`src/rtl/ir_xmit.sv`:
```
// NEC infrared transmitter: sends {addr, ~addr, cmd, ~cmd} as a full NEC frame,
// then repeat frames while tx_repeat is held. Drives a modulated LED pin and a raw envelope.
module ir_xmit #(
  parameter int UNIT_CYCLES  = 15188,
  parameter int CARRIER_DIV  = 711,
  parameter int CARRIER_HIGH = 237,
  parameter int FRAME_UNITS  = 196
) (
  input  logic        clk27,
  input  logic        reset,
  input  logic [15:0] tx_code,
  input  logic        tx_start,
  input  logic        tx_repeat,
  output logic        busy,
  output logic        done,
  output logic        ir_tx,
  output logic        ir_env_n,
  output logic [7:0]  tx_frame_cnt
);

  localparam int UNIT_W = (UNIT_CYCLES > 1) ? $clog2(UNIT_CYCLES) : 1;
  localparam int CAR_W  = (CARRIER_DIV > 1) ? $clog2(CARRIER_DIV) : 1;
  localparam logic [UNIT_W-1:0] UNIT_LAST  = UNIT_W'(UNIT_CYCLES - 1);
  localparam logic [CAR_W-1:0]  CAR_LAST   = CAR_W'(CARRIER_DIV - 1);
  localparam logic [7:0]        FRAME_LAST = 8'(FRAME_UNITS - 1);
  localparam logic              CAR_FIRST  = (CARRIER_HIGH > 0);

  typedef enum logic [3:0] {
    IDLE, LEAD_MARK, LEAD_SPACE, BIT_MARK, BIT_SPACE,
    STOP_MARK, REP_MARK, REP_SPACE, REP_STOP, GAP
  } state_t;

  state_t              state;
  logic [15:0]         code;
  logic [UNIT_W-1:0]   unit_cnt;
  logic [4:0]          state_units;
  logic [7:0]          frame_units;
  logic [4:0]          bit_idx;
  logic [CAR_W-1:0]    carrier_cnt;

  logic [31:0]         payload;
  logic                cur_bit;
  logic [4:0]          state_len;
  logic                unit_end;
  logic                state_end;
  logic [CAR_W-1:0]    car_next;

  function automatic logic carrier_on(input logic [CAR_W-1:0] c);
    return int'(c) < CARRIER_HIGH;
  endfunction

  // Bit i of payload is the i-th bit on air: address byte first, each byte LSB first.
  assign payload = {~code[7:0], code[7:0], ~code[15:8], code[15:8]};
  assign cur_bit = payload[bit_idx];

  always_comb begin
    state_len = 5'd1;
    case (state)
      LEAD_MARK, REP_MARK: state_len = 5'd16;
      LEAD_SPACE:          state_len = 5'd8;
      REP_SPACE:           state_len = 5'd4;
      BIT_SPACE:           state_len = cur_bit ? 5'd3 : 5'd1;
      default:             state_len = 5'd1;
    endcase
    unit_end = (unit_cnt == UNIT_LAST);
    if (state == IDLE)
      state_end = 1'b0;
    else if (state == GAP)
      state_end = unit_end && (frame_units == FRAME_LAST);
    else
      state_end = unit_end && (state_units == state_len - 5'd1);
    car_next = (carrier_cnt == CAR_LAST) ? '0 : carrier_cnt + CAR_W'(1);
  end

  // Outputs are registered for the cycle being entered, so every branch that
  // changes state also sets the envelope and first carrier sample of the new state.
  always_ff @(posedge clk27) begin
    if (reset) begin
      state        <= IDLE;
      code         <= '0;
      unit_cnt     <= '0;
      state_units  <= '0;
      frame_units  <= '0;
      bit_idx      <= '0;
      carrier_cnt  <= '0;
      busy         <= 1'b0;
      done         <= 1'b0;
      ir_tx        <= 1'b0;
      ir_env_n     <= 1'b1;
      tx_frame_cnt <= '0;
    end else begin
      done        <= 1'b0;
      carrier_cnt <= car_next;
      ir_tx       <= !ir_env_n && carrier_on(car_next);
      if (state != IDLE) begin
        if (unit_end) begin
          unit_cnt    <= '0;
          state_units <= state_units + 5'd1;
          frame_units <= frame_units + 8'd1;
        end else begin
          unit_cnt <= unit_cnt + UNIT_W'(1);
        end
      end
      if (state_end) begin
        state_units <= '0;
        carrier_cnt <= '0;
      end
      case (state)
        IDLE: begin
          if (tx_start) begin
            code         <= tx_code;
            state        <= LEAD_MARK;
            busy         <= 1'b1;
            unit_cnt     <= '0;
            state_units  <= '0;
            frame_units  <= '0;
            carrier_cnt  <= '0;
            tx_frame_cnt <= tx_frame_cnt + 8'd1;
            ir_env_n     <= 1'b0;
            ir_tx        <= CAR_FIRST;
          end
        end
        LEAD_MARK: if (state_end) begin
          state    <= LEAD_SPACE;
          ir_env_n <= 1'b1;
          ir_tx    <= 1'b0;
        end
        LEAD_SPACE: if (state_end) begin
          state    <= BIT_MARK;
          bit_idx  <= '0;
          ir_env_n <= 1'b0;
          ir_tx    <= CAR_FIRST;
        end
        BIT_MARK: if (state_end) begin
          state    <= BIT_SPACE;
          ir_env_n <= 1'b1;
          ir_tx    <= 1'b0;
        end
        BIT_SPACE: if (state_end) begin
          if (bit_idx == 5'd31) begin
            state <= STOP_MARK;
          end else begin
            state   <= BIT_MARK;
            bit_idx <= bit_idx + 5'd1;
          end
          ir_env_n <= 1'b0;
          ir_tx    <= CAR_FIRST;
        end
        STOP_MARK, REP_STOP: if (state_end) begin
          state    <= GAP;
          ir_env_n <= 1'b1;
          ir_tx    <= 1'b0;
        end
        REP_MARK: if (state_end) begin
          state    <= REP_SPACE;
          ir_env_n <= 1'b1;
          ir_tx    <= 1'b0;
        end
        REP_SPACE: if (state_end) begin
          state    <= REP_STOP;
          ir_env_n <= 1'b0;
          ir_tx    <= CAR_FIRST;
        end
        GAP: if (state_end) begin
          if (tx_repeat) begin
            state        <= REP_MARK;
            frame_units  <= '0;
            tx_frame_cnt <= tx_frame_cnt + 8'd1;
            ir_env_n     <= 1'b0;
            ir_tx        <= CAR_FIRST;
          end else begin
            state <= IDLE;
            busy  <= 1'b0;
            done  <= 1'b1;
          end
        end
        default: state <= IDLE;
      endcase
    end
  end

endmodule

```
`config.mk`:
```
export PLATFORM = ihp-sg13g2
export DESIGN_NAME = ir_xmit
export DESIGN_NICKNAME = d
export VERILOG_FILES = /design/src/rtl/ir_xmit.sv
export SDC_FILE = /design/constraint.sdc
export NUM_CORES = 1
export LEC_CHECK = 0
export BUFFER_PORTS_ARGS = -buffer_cell sg13g2_buf_2
export CORE_MARGIN = 20
export CORE_UTILIZATION = 35
export CTS_CLUSTER_SIZE = 6
export DETAILED_ROUTE_END_ITERATION = 12
export GPL_TIMING_DRIVEN = 0
export HOLD_SLACK_MARGIN = 0.15
export PLACE_DENSITY_LB_ADDON = 0.12
export SLEW_MARGIN = 20
export SYNTH_ARGS = -nofsm -noshare
export SYNTH_HDL_FRONTEND = slang
export SYNTH_SLANG_ARGS = --single-unit
export TNS_END_PERCENT = 50
```
`constraint.sdc`:
```
create_clock -name clk27 -period 2 [get_ports clk27]
set_clock_uncertainty 0.2 [all_clocks]
set_input_delay 0.3 -clock clk27 [delete_from_list [all_inputs] [get_ports clk27]]
set_output_delay 0.3 -clock clk27 [all_outputs]
set_load 0.02 [all_outputs]
```
`ihp-sg13g2_excerpts/config.mk`:
```
# Some lines of ihp-sg13g2/config.mk
# The design's config.mk overrides what is set with ?=.
export DONT_USE_CELLS += \
sg13g2_lgcp_1 \
sg13g2_sighold \
sg13g2_slgcp_1 \
sg13g2_dfrbp_2
export IO_PLACER_V ?= Metal2
export IO_PLACER_H ?= Metal3
export CORE_MARGIN ?= 17.5
export PLACE_DENSITY ?= 0.65
export MIN_ROUTING_LAYER    ?= Metal2
export MAX_ROUTING_LAYER    ?= Metal5
```
`ihp-sg13g2_excerpts/tech.lef`:
```
# Some lines of ihp-sg13g2/lef/sg13g2_tech.lef
LAYER Metal2
  TYPE ROUTING ;
  DIRECTION VERTICAL ;
  PITCH 0.48 ;
  WIDTH 0.20 ;
END Metal2
LAYER Metal3
  TYPE ROUTING ;
  DIRECTION HORIZONTAL ;
  PITCH 0.42 ;
  WIDTH 0.20 ;
END Metal3
LAYER Metal4
  TYPE ROUTING ;
  DIRECTION VERTICAL ;
  PITCH 0.48 ;
  WIDTH 0.20 ;
END Metal4
LAYER Metal5
  TYPE ROUTING ;
  DIRECTION HORIZONTAL ;
  PITCH 0.42 ;
  WIDTH 0.20 ;
END Metal5
# Some lines of ihp-sg13g2/lef/sg13g2_stdcell.lef
SITE CoreSite
  CLASS CORE ;
  SIZE 0.48 BY 3.78 ;
END CoreSite
```
`ihp-sg13g2_excerpts/setRC.tcl`:
```
# Some lines of ihp-sg13g2/setRC.tcl
# kohm/um and pF/um, for estimates until the routed wires are extracted.
set_layer_rc -layer Metal2 -resistance 2.53519E-03 -capacitance 1.69121E-04
set_layer_rc -layer Metal3 -resistance 1.54329E-03 -capacitance 1.82832E-04
set_layer_rc -layer Metal4 -resistance 6.31424E-04 -capacitance 1.66454E-04
set_layer_rc -layer Metal5 -resistance 6.84051E-04 -capacitance 8.57431E-05
set_wire_rc -signal -resistance 2.07259E-03 -capacitance 1.73072E-04
set_wire_rc -clock -resistance 2.48603E-03 -capacitance 1.44812E-04
```
`ihp-sg13g2_excerpts/cells.lib`:
```
/* Parts of the Liberty data used for synthesis and timing (excerpt, values as in the source).
   Cells: for some kinds of gate, the type with the most total area after synthesis. Some cells of
   the worst setup path after layout are included. Some of that path's arcs have their delay table,
   in full. Other cells, attributes and tables are omitted. */
/* ihp-sg13g2/lib/sg13g2_stdcell_typ_1p20V_25C.lib */
library (sg13g2_stdcell_typ_1p20V_25C) {
  delay_model : table_lookup;
  capacitive_load_unit (1,pf);
  leakage_power_unit : "1pW";
  time_unit : "1ns";
  voltage_unit : "1V";
  input_threshold_pct_fall : 50;
  input_threshold_pct_rise : 50;
  nom_temperature : 25;
  nom_voltage : 1.2;
  output_threshold_pct_fall : 50;
  output_threshold_pct_rise : 50;
  slew_lower_threshold_pct_fall : 20;
  slew_lower_threshold_pct_rise : 20;
  slew_upper_threshold_pct_fall : 80;
  slew_upper_threshold_pct_rise : 80;
  operating_conditions (sg13g2_stdcell_typ_1p20V_25C) {
    process : 1;
    temperature : 25;
    voltage : 1.2;
  }
  lu_table_template (TIMING_DELAY_7x7ds1) {
    variable_1 : input_net_transition;
    variable_2 : total_output_net_capacitance;
  }
  cell (sg13g2_buf_4) {
    area : 14.5152;
    pin (X) {
      direction : "output";
      function : "A";
      timing () {
        related_pin : "A";
        timing_sense : positive_unate;
        timing_type : combinational;
        cell_rise (TIMING_DELAY_7x7ds1) {
          index_1 ("0.0186, 0.0966, 0.174, 0.3294, 0.6408, 1.263, 2.5074");
          index_2 ("0.001, 0.0936, 0.156, 0.2592, 0.432, 0.72, 1.2");
          values ( \
            "0.0708627, 0.146472, 0.190494, 0.262318, 0.382614, 0.582578, 0.915767", \
            "0.112562, 0.189354, 0.233147, 0.305124, 0.425221, 0.625319, 0.958699", \
            "0.142069, 0.221334, 0.264958, 0.336668, 0.456993, 0.657009, 0.989728", \
            "0.186016, 0.270647, 0.313167, 0.384914, 0.504516, 0.704125, 1.03711", \
            "0.250398, 0.343617, 0.387176, 0.458528, 0.576566, 0.774763, 1.10751", \
            "0.343592, 0.452729, 0.497676, 0.567669, 0.685707, 0.882699, 1.21466", \
            "0.476174, 0.609273, 0.659483, 0.731131, 0.84833, 1.04444, 1.3752" \
          );
        }
      }
    }
    pin (A) {
      direction : "input";
      capacitance : 0.00370215;
    }
  }
  cell (sg13g2_dfrbpq_1) {
    area : 48.9888;
    cell_leakage_power : 510.516;
    pin (Q) {
      direction : "output";
      function : "IQ";
    }
    pin (CLK) {
      direction : "input";
      capacitance : 0.00276968;
    }
    pin (D) {
      direction : "input";
      capacitance : 0.00141962;
    }
    pin (RESET_B) {
      direction : "input";
      capacitance : 0.00508666;
    }
    ff (IQ,IQN) {
      clear : "RESET_B'";
      clocked_on : "CLK";
      next_state : "D";
    }
  }
  cell (sg13g2_mux2_1) {
    area : 18.144;
    cell_leakage_power : 246.339;
    pin (X) {
      direction : "output";
      function : "(!S*A0)+(S*A1)";
    }
    pin (A0) {
      direction : "input";
      capacitance : 0.00278055;
    }
    pin (A1) {
      direction : "input";
      capacitance : 0.00288461;
    }
    pin (S) {
      direction : "input";
      capacitance : 0.00505031;
    }
  }
  cell (sg13g2_nor2_1) {
    area : 7.2576;
    cell_leakage_power : 82.9235;
    pin (Y) {
      direction : "output";
      function : "!(A+B)";
    }
    pin (A) {
      direction : "input";
      capacitance : 0.00304068;
    }
    pin (B) {
      direction : "input";
      capacitance : 0.00291906;
    }
  }
  cell (sg13g2_nor4_2) {
    area : 21.7728;
    pin (Y) {
      direction : "output";
      function : "!(A+B+C+D)";
      timing () {
        related_pin : "C";
        timing_sense : negative_unate;
        timing_type : combinational;
        cell_rise (TIMING_DELAY_7x7ds1) {
          index_1 ("0.0186, 0.0966, 0.174, 0.3294, 0.6408, 1.263, 2.5074");
          index_2 ("0.001, 0.0468, 0.078, 0.1296, 0.216, 0.36, 0.6");
          values ( \
            "0.0914896, 0.366506, 0.550948, 0.855455, 1.36546, 2.2153, 3.6316", \
            "0.115165, 0.392629, 0.577629, 0.883228, 1.39341, 2.24354, 3.6603", \
            "0.13108, 0.416917, 0.602156, 0.908036, 1.41844, 2.26848, 3.6865", \
            "0.153907, 0.466131, 0.653109, 0.959166, 1.47017, 2.32141, 3.73868", \
            "0.184139, 0.555214, 0.753106, 1.06475, 1.57717, 2.42881, 3.84633", \
            "0.230443, 0.693614, 0.92144, 1.25852, 1.78741, 2.64101, 4.05772", \
            "0.308915, 0.898428, 1.17894, 1.57503, 2.16212, 3.05847, 4.48963" \
          );
        }
      }
    }
    pin (A) {
      direction : "input";
      capacitance : 0.00575888;
    }
    pin (B) {
      direction : "input";
      capacitance : 0.00571716;
    }
    pin (C) {
      direction : "input";
      capacitance : 0.00567206;
    }
    pin (D) {
      direction : "input";
      capacitance : 0.00553397;
    }
  }
}
```
**Yosys cells after proc, flatten, opt, wreduce, memory -nomap -nowiden**

Cells that the tools add are included.

- Word-level logic and storage cells: 135
- Bits in registers: 74

- Reductions and logical operators: 20
- Bitwise gates (word level): 4
- Mux-type cells: 62
- Equal/unequal tests: 28
- $add $sub $neg: 7
- $lt $le $gt $ge: 2

Operators with widths:

| kind | number |
|---|---|
| $mux W8 | 8 |
| $mux W14 | 4 |
| $mux W10 | 4 |
| $mux W5 | 8 |
| $mux W4 | 9 |
| $pmux W4 S9 | 1 |
| $pmux W8 S2 | 2 |
| $ne A2 B2 Y1 const B | 12 |
| $pmux W5 S4 | 1 |
| $mux W1 | 17 |
| $add A8 B1 Y8 const B | 2 |
| $eq A4 B3 Y1 const B | 4 |
| $not A8 Y8 | 2 |
| $add A14 B1 Y14 const B | 1 |
| $eq A14 B14 Y1 const B | 1 |
| $reduce_and A4 Y1 | 3 |
| $add A10 B1 Y10 const B | 1 |
| $add A5 B1 Y5 const B | 2 |
| $eq A10 B10 Y1 const B | 1 |
| $lt A10 B8 Y1 const B | 1 |
| $pmux W5 S2 | 1 |
| $reduce_and A9 Y1 | 1 |
| $eq A4 B2 Y1 const B | 2 |
| $eq A4 B4 Y1 const B | 2 |
| other kinds (23) | 33 |

**Depth between registers and ports, before layout**

- Depth in word-level cells: 13
- Depth in mapped cells: 13

**Least setup slack after synthesis**

OpenSTA, ideal clock, no wires.

- Path type: register -> register
- From: reg bit_idx[1]
- To: reg state[0]
- Clock period less this slack: 1.997 ns
- Slack: 0.003 ns
- Required time: 1.662 ns
- Stages on the path, launching flop included: 12
- Arrival: 1.659 ns
- Setup time: 0.138 ns
- Path through: dfrbpq_1 -> buf_16 -> mux2_1 -> mux4_1 -> xnor2_1 -> a221oi_1 -> and3_1 -> buf_4 -> or3_1 -> buf_8 -> mux2_1 -> nor4_1

- Longest elaborated chain between the ends: 11

RTL lines:

| item | RTL line | source |
|---|---|---|
| from (decl) | 38 | `logic [4:0] bit_idx;` |
| from (signal assigned) | 144 | `bit_idx <= bit_idx + 5'd1;` |
| $bmux W1 S5 * | 54 | `assign cur_bit = payload[bit_idx];` |
| $mux W1 (implied by the code) * | 54 |  |
| $mux W2 * | 62 | `BIT_SPACE: state_len = cur_bit ? 5'd3 : 5'd1;` |
| $pmux W5 S4 * | 58 | `case (state)` |
| $sub A5 B1 Y5 * | 71 | `state_end = unit_end && (state_units == state_len - 5'd1);` |
| $eq A5 B5 Y1 * | 71 |  |
| $logic_and A1 B1 Y1 * | 71 |  |
| $mux W1 * | 68 | `else if (state == GAP)` |
| $mux W1 * | 66 | `if (state == IDLE)` |
| $ne A2 B2 Y1 (no source line) | -- |  |
| $reduce_and A9 Y1 (no source line) * | -- |  |
| to (signal assigned) | 79 | `state <= IDLE;` |
| to (signal assigned) | 112 | `state <= LEAD_MARK;` |
| to (signal assigned) | 124 | `state <= LEAD_SPACE;` |
| to (decl) | 33 | `state_t state;` |

Every way passes the cells marked *; elsewhere a longest branch is shown, timed or not. The select of a mux whose other input is x is not followed.
A chain may end at the register's enable or synchronous reset.

**Final worst setup path**

- From: reg state[1]
- To: reg bit_idx[0]

- Longest elaborated chain between the ends: 10

RTL lines:

| item | RTL line |
|---|---|
| $eq A4 B1 Y1 / $eq A4 B3 Y1 (equally long branches) | 58 |
| $reduce_or A2 Y1 | 58 |
| $pmux W5 S4 | 58 |
| $sub A5 B1 Y5 | 71 |
| $eq A5 B5 Y1 | 71 |
| $logic_and A1 B1 Y1 | 71 |
| $mux W1 | 68 |
| $mux W1 | 66 |
| $ne A2 B2 Y1 (no source line) | -- |
| $reduce_and A4 Y1 (no source line) | -- |

Parallel ways exist; a longest one is shown, timed or not.

**The excerpt's cells in the synthesized netlist**

Instances and area:

| library cell | number | area (µm²) |
|---|---|---|
| dfrbpq_1 | 74 | 3625.2 |
| nor2_1 | 62 | 450.0 |
| mux2_1 | 22 | 399.2 |
| buf_4 | 4 | 58.1 |
| nor4_2 | 1 | 21.8 |
| types not in the excerpt (34) | 336 | 3342.0 |
| total | 499 | 7896.2 |

**Worst setup path after layout, arc by arc**

Loads are pin plus wire capacitance. Wire resistance can move a delay away from a plain table lookup.

- Path type: register -> register
- Clock arrival at the launching flip-flop: 0.2948 ns

Arc by arc:

| library cell | pins | edges | wire delay to the input (ns) | input slew (ns) | load capacitance (pF) | arc delay (ns) | output arrival (ns) |
|---|---|---|---|---|---|---|---|
| dfrbpq_2 | CLK->Q | rise->fall | 0.0000 | 0.0286 | 0.0182 | 0.1949 | 0.4896 |
| buf_8 | A->X | fall->fall | 0.0002 | 0.0406 | 0.0152 | 0.0785 | 0.5683 |
| buf_4 | A->X | fall->fall | 0.0001 | 0.0219 | 0.0471 | 0.0956 | 0.6640 |
| inv_2 | A->Y | fall->rise | 0.0004 | 0.0495 | 0.0137 | 0.0454 | 0.7098 |
| buf_4 | A->X | rise->rise | 0.0002 | 0.0392 | 0.0445 | 0.1169 | 0.8269 |
| nor2_1 | A->Y | rise->fall | 0.0012 | 0.0594 | 0.0044 | 0.0483 | 0.8765 |
| o21ai_1 | A2->Y | fall->rise | 0.0000 | 0.0374 | 0.0120 | 0.1434 | 1.0199 |
| nand4_1 | B->Y | rise->fall | 0.0002 | 0.1491 | 0.0097 | 0.1842 | 1.2042 |
| and3_1 | B->X | fall->fall | 0.0002 | 0.1474 | 0.0114 | 0.1462 | 1.3506 |
| buf_8 | A->X | fall->fall | 0.0001 | 0.0477 | 0.0142 | 0.0816 | 1.4323 |
| buf_1 | A->X | fall->fall | 0.0001 | 0.0218 | 0.0072 | 0.0692 | 1.5016 |
| nor4_2 | C->Y | fall->rise | 0.0001 | 0.0313 | 0.0033 | 0.1090 | 1.6106 |
| buf_2 | A->X | rise->rise | 0.0000 | 0.0946 | 0.0286 | 0.1350 | 1.7457 |
| buf_1 | A->X | rise->rise | 0.0007 | 0.0690 | 0.0061 | 0.0862 | 1.8326 |
| mux2_1 | S->X | rise->fall | 0.0000 | 0.0355 | 0.0032 | 0.1524 | 1.9851 |
| and2_1 | B->X | fall->fall | 0.0000 | 0.0370 | 0.0020 | 0.0726 | 2.0577 |

- Arrival: 2.0577 ns
- Required time: 1.9903 ns
- Slack: -0.0674 ns

==> metrics.txt <==
status=finished, violations left; violated checks=max-fanout violations, negative setup slack; Port-buffer cells=30; worst hold path type=flop to flop; ant diodes=0; CTS Buf Count=17; global-route wire length before repair=24800 microns; Crit. End Element=flop; WL/cell=22.0 microns; H-tree depth=4; number of antenna violations at the first check in global routing=0; Fillers=1309; pre-CTS setup slack=-482 ps; RSZ-0062 raised after global routing=yes; Hold Worst Slack=151 ps; end-of-flow core utilization=49.3%; initial DRC count=175; Max VDD drop=0.0102 V; Clock Path Buffers=2; die width=190 microns; grt ovf=0; Slew headroom=88.0%; via count=3997; crit path cell chain=buf_8 > buf_4 > inv_2 > buf_4 > nor2_1 > o21ai_1 > nand4_1 > and3_1 > buf_8 > buf_1 > nor4_2 > buf_2 > buf_1 > mux2_1 > and2_1; kind of critical path=flop to flop; post-synth top area cell=dfrbpq_1; worst slew pin tran=301 ps; die area=36200 sq um; pin count of the biggest net entering global routing=17; Crit-path slowest cell=dfrbpq_2; CP Launch Type=flop; Net Sw Power=0.941 mW; CTS tree=built; Design Area, Final=10900 sq um; fin crit share=103%; Post-Route WL=15900 microns; Die H=190 microns; I/O pin total=32; Worst EP required=1990 ps; Largest stage delay, worst path=190 ps; MaxCap Viol Count=0; max-fanout violation count=1; Leak=765 nW; RR Startpoint=state[1]; r2r setup slk=-70 ps; Finished Layout Cells=725; flop and latch count out of synthesis=74; Synth Cell Area=7900 sq um; post-synthesis sequential area ratio=45.9%; Worst Setup EP=bit_idx[0]; Slew Limit Fails=0; pwr dens=423 nW/um^2; Achievable Freq=0.484 GHz; syn avg cell area=15.8 sq um; routability cong.=0.501; Worst Reg-to-Reg Cells=15; setup ws final=-67.4 ps; share of post-route cells with drive strength above 1=17.5%; Initial Util=35.8%; Hold Fails Final Rpt=0; synthesized instance count=499; DR vias/cell=5.51; Int Pwr=3.66 mW; Clock Power Share=37.3%; Final Net Count=741; Root Driver=buf_8; power share of the sequential group=46.4%; Crit path depth=15; DRC Markers=0; GR Util All Layers=5.98%; row count=39; top cells by area, synth=dfrbpq_1, nor2_1, mux2_1, nand2_1, a21oi_1; DRT Pass-1 Iters=4; r2r endpoint=bit_idx[0]; # Taps=0; Skew-Pair Late Insertion Delay=300 ps; Placed Instances=620; setup TNS=-425 ps; Final HPWL DP=11200 microns; crit-path max FO=8; P&R area growth vs syn=37.9%; Core ar.=22100 sq um; DP Area=8830 sq um; Setup Viol. Count Final=11; Crit path max-delay family=buffers and inverters; Ys Warns=1; Netlist cell types=39; final worst path period need=2070 ps; Worst-path clk slew=30 ps; Critical Path AT=2060 ps; Combinational Power Share=16.3%; CP Buf/Inv Count=8; vias in the first global route=3971; Main synth FF type=dfrbpq_1; Power Total=4.60 mW; Critical Path Start=state[1]; Synth top area share=45.9%; switch share=20.4%; Routed Antenna Nets=0; # clock sinks=74
## flip-flops by register name (all words and copies together), names as in the netlist, 4 cells and up
register,count
bit_idx,5
state,4
carrier_cnt,10
code,16
tx_frame_cnt,8
unit_cnt,14
state_units,5
frame_units,8
## power groups by stage
stage	sequential, mW	clock, mW	combinational [mW]
floorplan	2.15	0	0.408
global placement	2.15	0	0.557
detailed placement	2.15	0	0.580
CTS	2.13	1.75	0.710
global route	2.14	1.83	0.820
finish	2.13	1.72	0.752
## how the worst min path moves through the flow
stage / startpoint / end / slack (ps) / depth (start not counted)
after floorplan: code[0] / code[0] / 80 / 2
after global placement: code[15] / code[15] / 90 / 2
after detailed placement: code[7] / code[7] / 90 / 2
after CTS: frame_units[2] / frame_units[2] / 150 / 2
after global routing: carrier_cnt[9] / carrier_cnt[9] / 170 / 2
final: frame_units[5] / frame_units[5] / 150 / 2
## layer usage
layer	wire (microns)	global-route usage [%]	vias to the layer above
Metal5	4	0	-
Metal4	456	0	2
Metal3	7100	10.0	82
Metal2	8360	14.4	1778
Metal1	-	-	2135
## area by class of cell
cell class                      instances  area [sq um]  area share [%]
Clock inverter                          6          32.7           0.300
Tie cell                               74           537            4.93
Timing Repair Buffer                  132          1560            14.3
Multi-Input combinational cell        365          3900            35.8
Sequential cell                        74          3630            33.3
Buffer                                 33           347            3.18
Inverter                               24           136            1.25
Clock buffer                           17           749            6.88
## placed cells by master (no fill, tap or decap), drive strengths merged, types with 3 or more instances in the layout
master	n
or2	4
and4	3
a21oi	43
nand4	17
xor2	13
nand3	18
dlygate4sd3	46
o21ai	26
a221oi	6
tiehi	74
xnor2	18
nor3	15
nand2b	5
dfrbpq	74
a21o	5
a22oi	3
nor4	8
nand2	55
and3	7
buf	136
nor2b	15
mux2	22
nor2	69
and2	6
inv	30
## logic make-up after synthesis
group,after synthesis,share of synthesized area (%)
and+or+nand+nor,227,25.4
AOI/OAI and AO/OA,83,10.4
DFF,74,45.9
buffers and inverters,59,6.53
xor gates and xnor gates,31,5.70
muxes,24,6.02
other,1,0.0919
## cells in the mapped netlist, types with 5 or more instances
library cell and count:
nor2_2 7, and2_1 6, and3_1 7, a21oi_1 41, a221oi_1 6, nor3_1 13
nand4_1 17, nor4_1 7, dfrbpq_1 74, o21ai_1 26, nand2_1 53, a21o_1 5
xor2_1 13, inv_1 22, buf_2 6, xnor2_1 18, nand2b_1 5, mux2_1 22
nor2_1 62, nand3_1 18, nor2b_1 14, buf_1 21
## timing repair
| action | CTS | global route |
|---|---|---|
| setup buffers | 15 | 24 |
| endpoints found under the hold margin | 27 | 3 |
| pin swaps | 17 | 27 |
| endpoints found under the setup margin | 51 | 51 |
| gates resized for setup | 32 | 30 |
| hold buffers | 44 | 2 |
## worst min-delay path, stage by stage, from the launching register on
cell      delay [ps]
dfrbpq_1         200
xnor2_1           90
nor2_1            30
(Power assumes the default switching activity.)
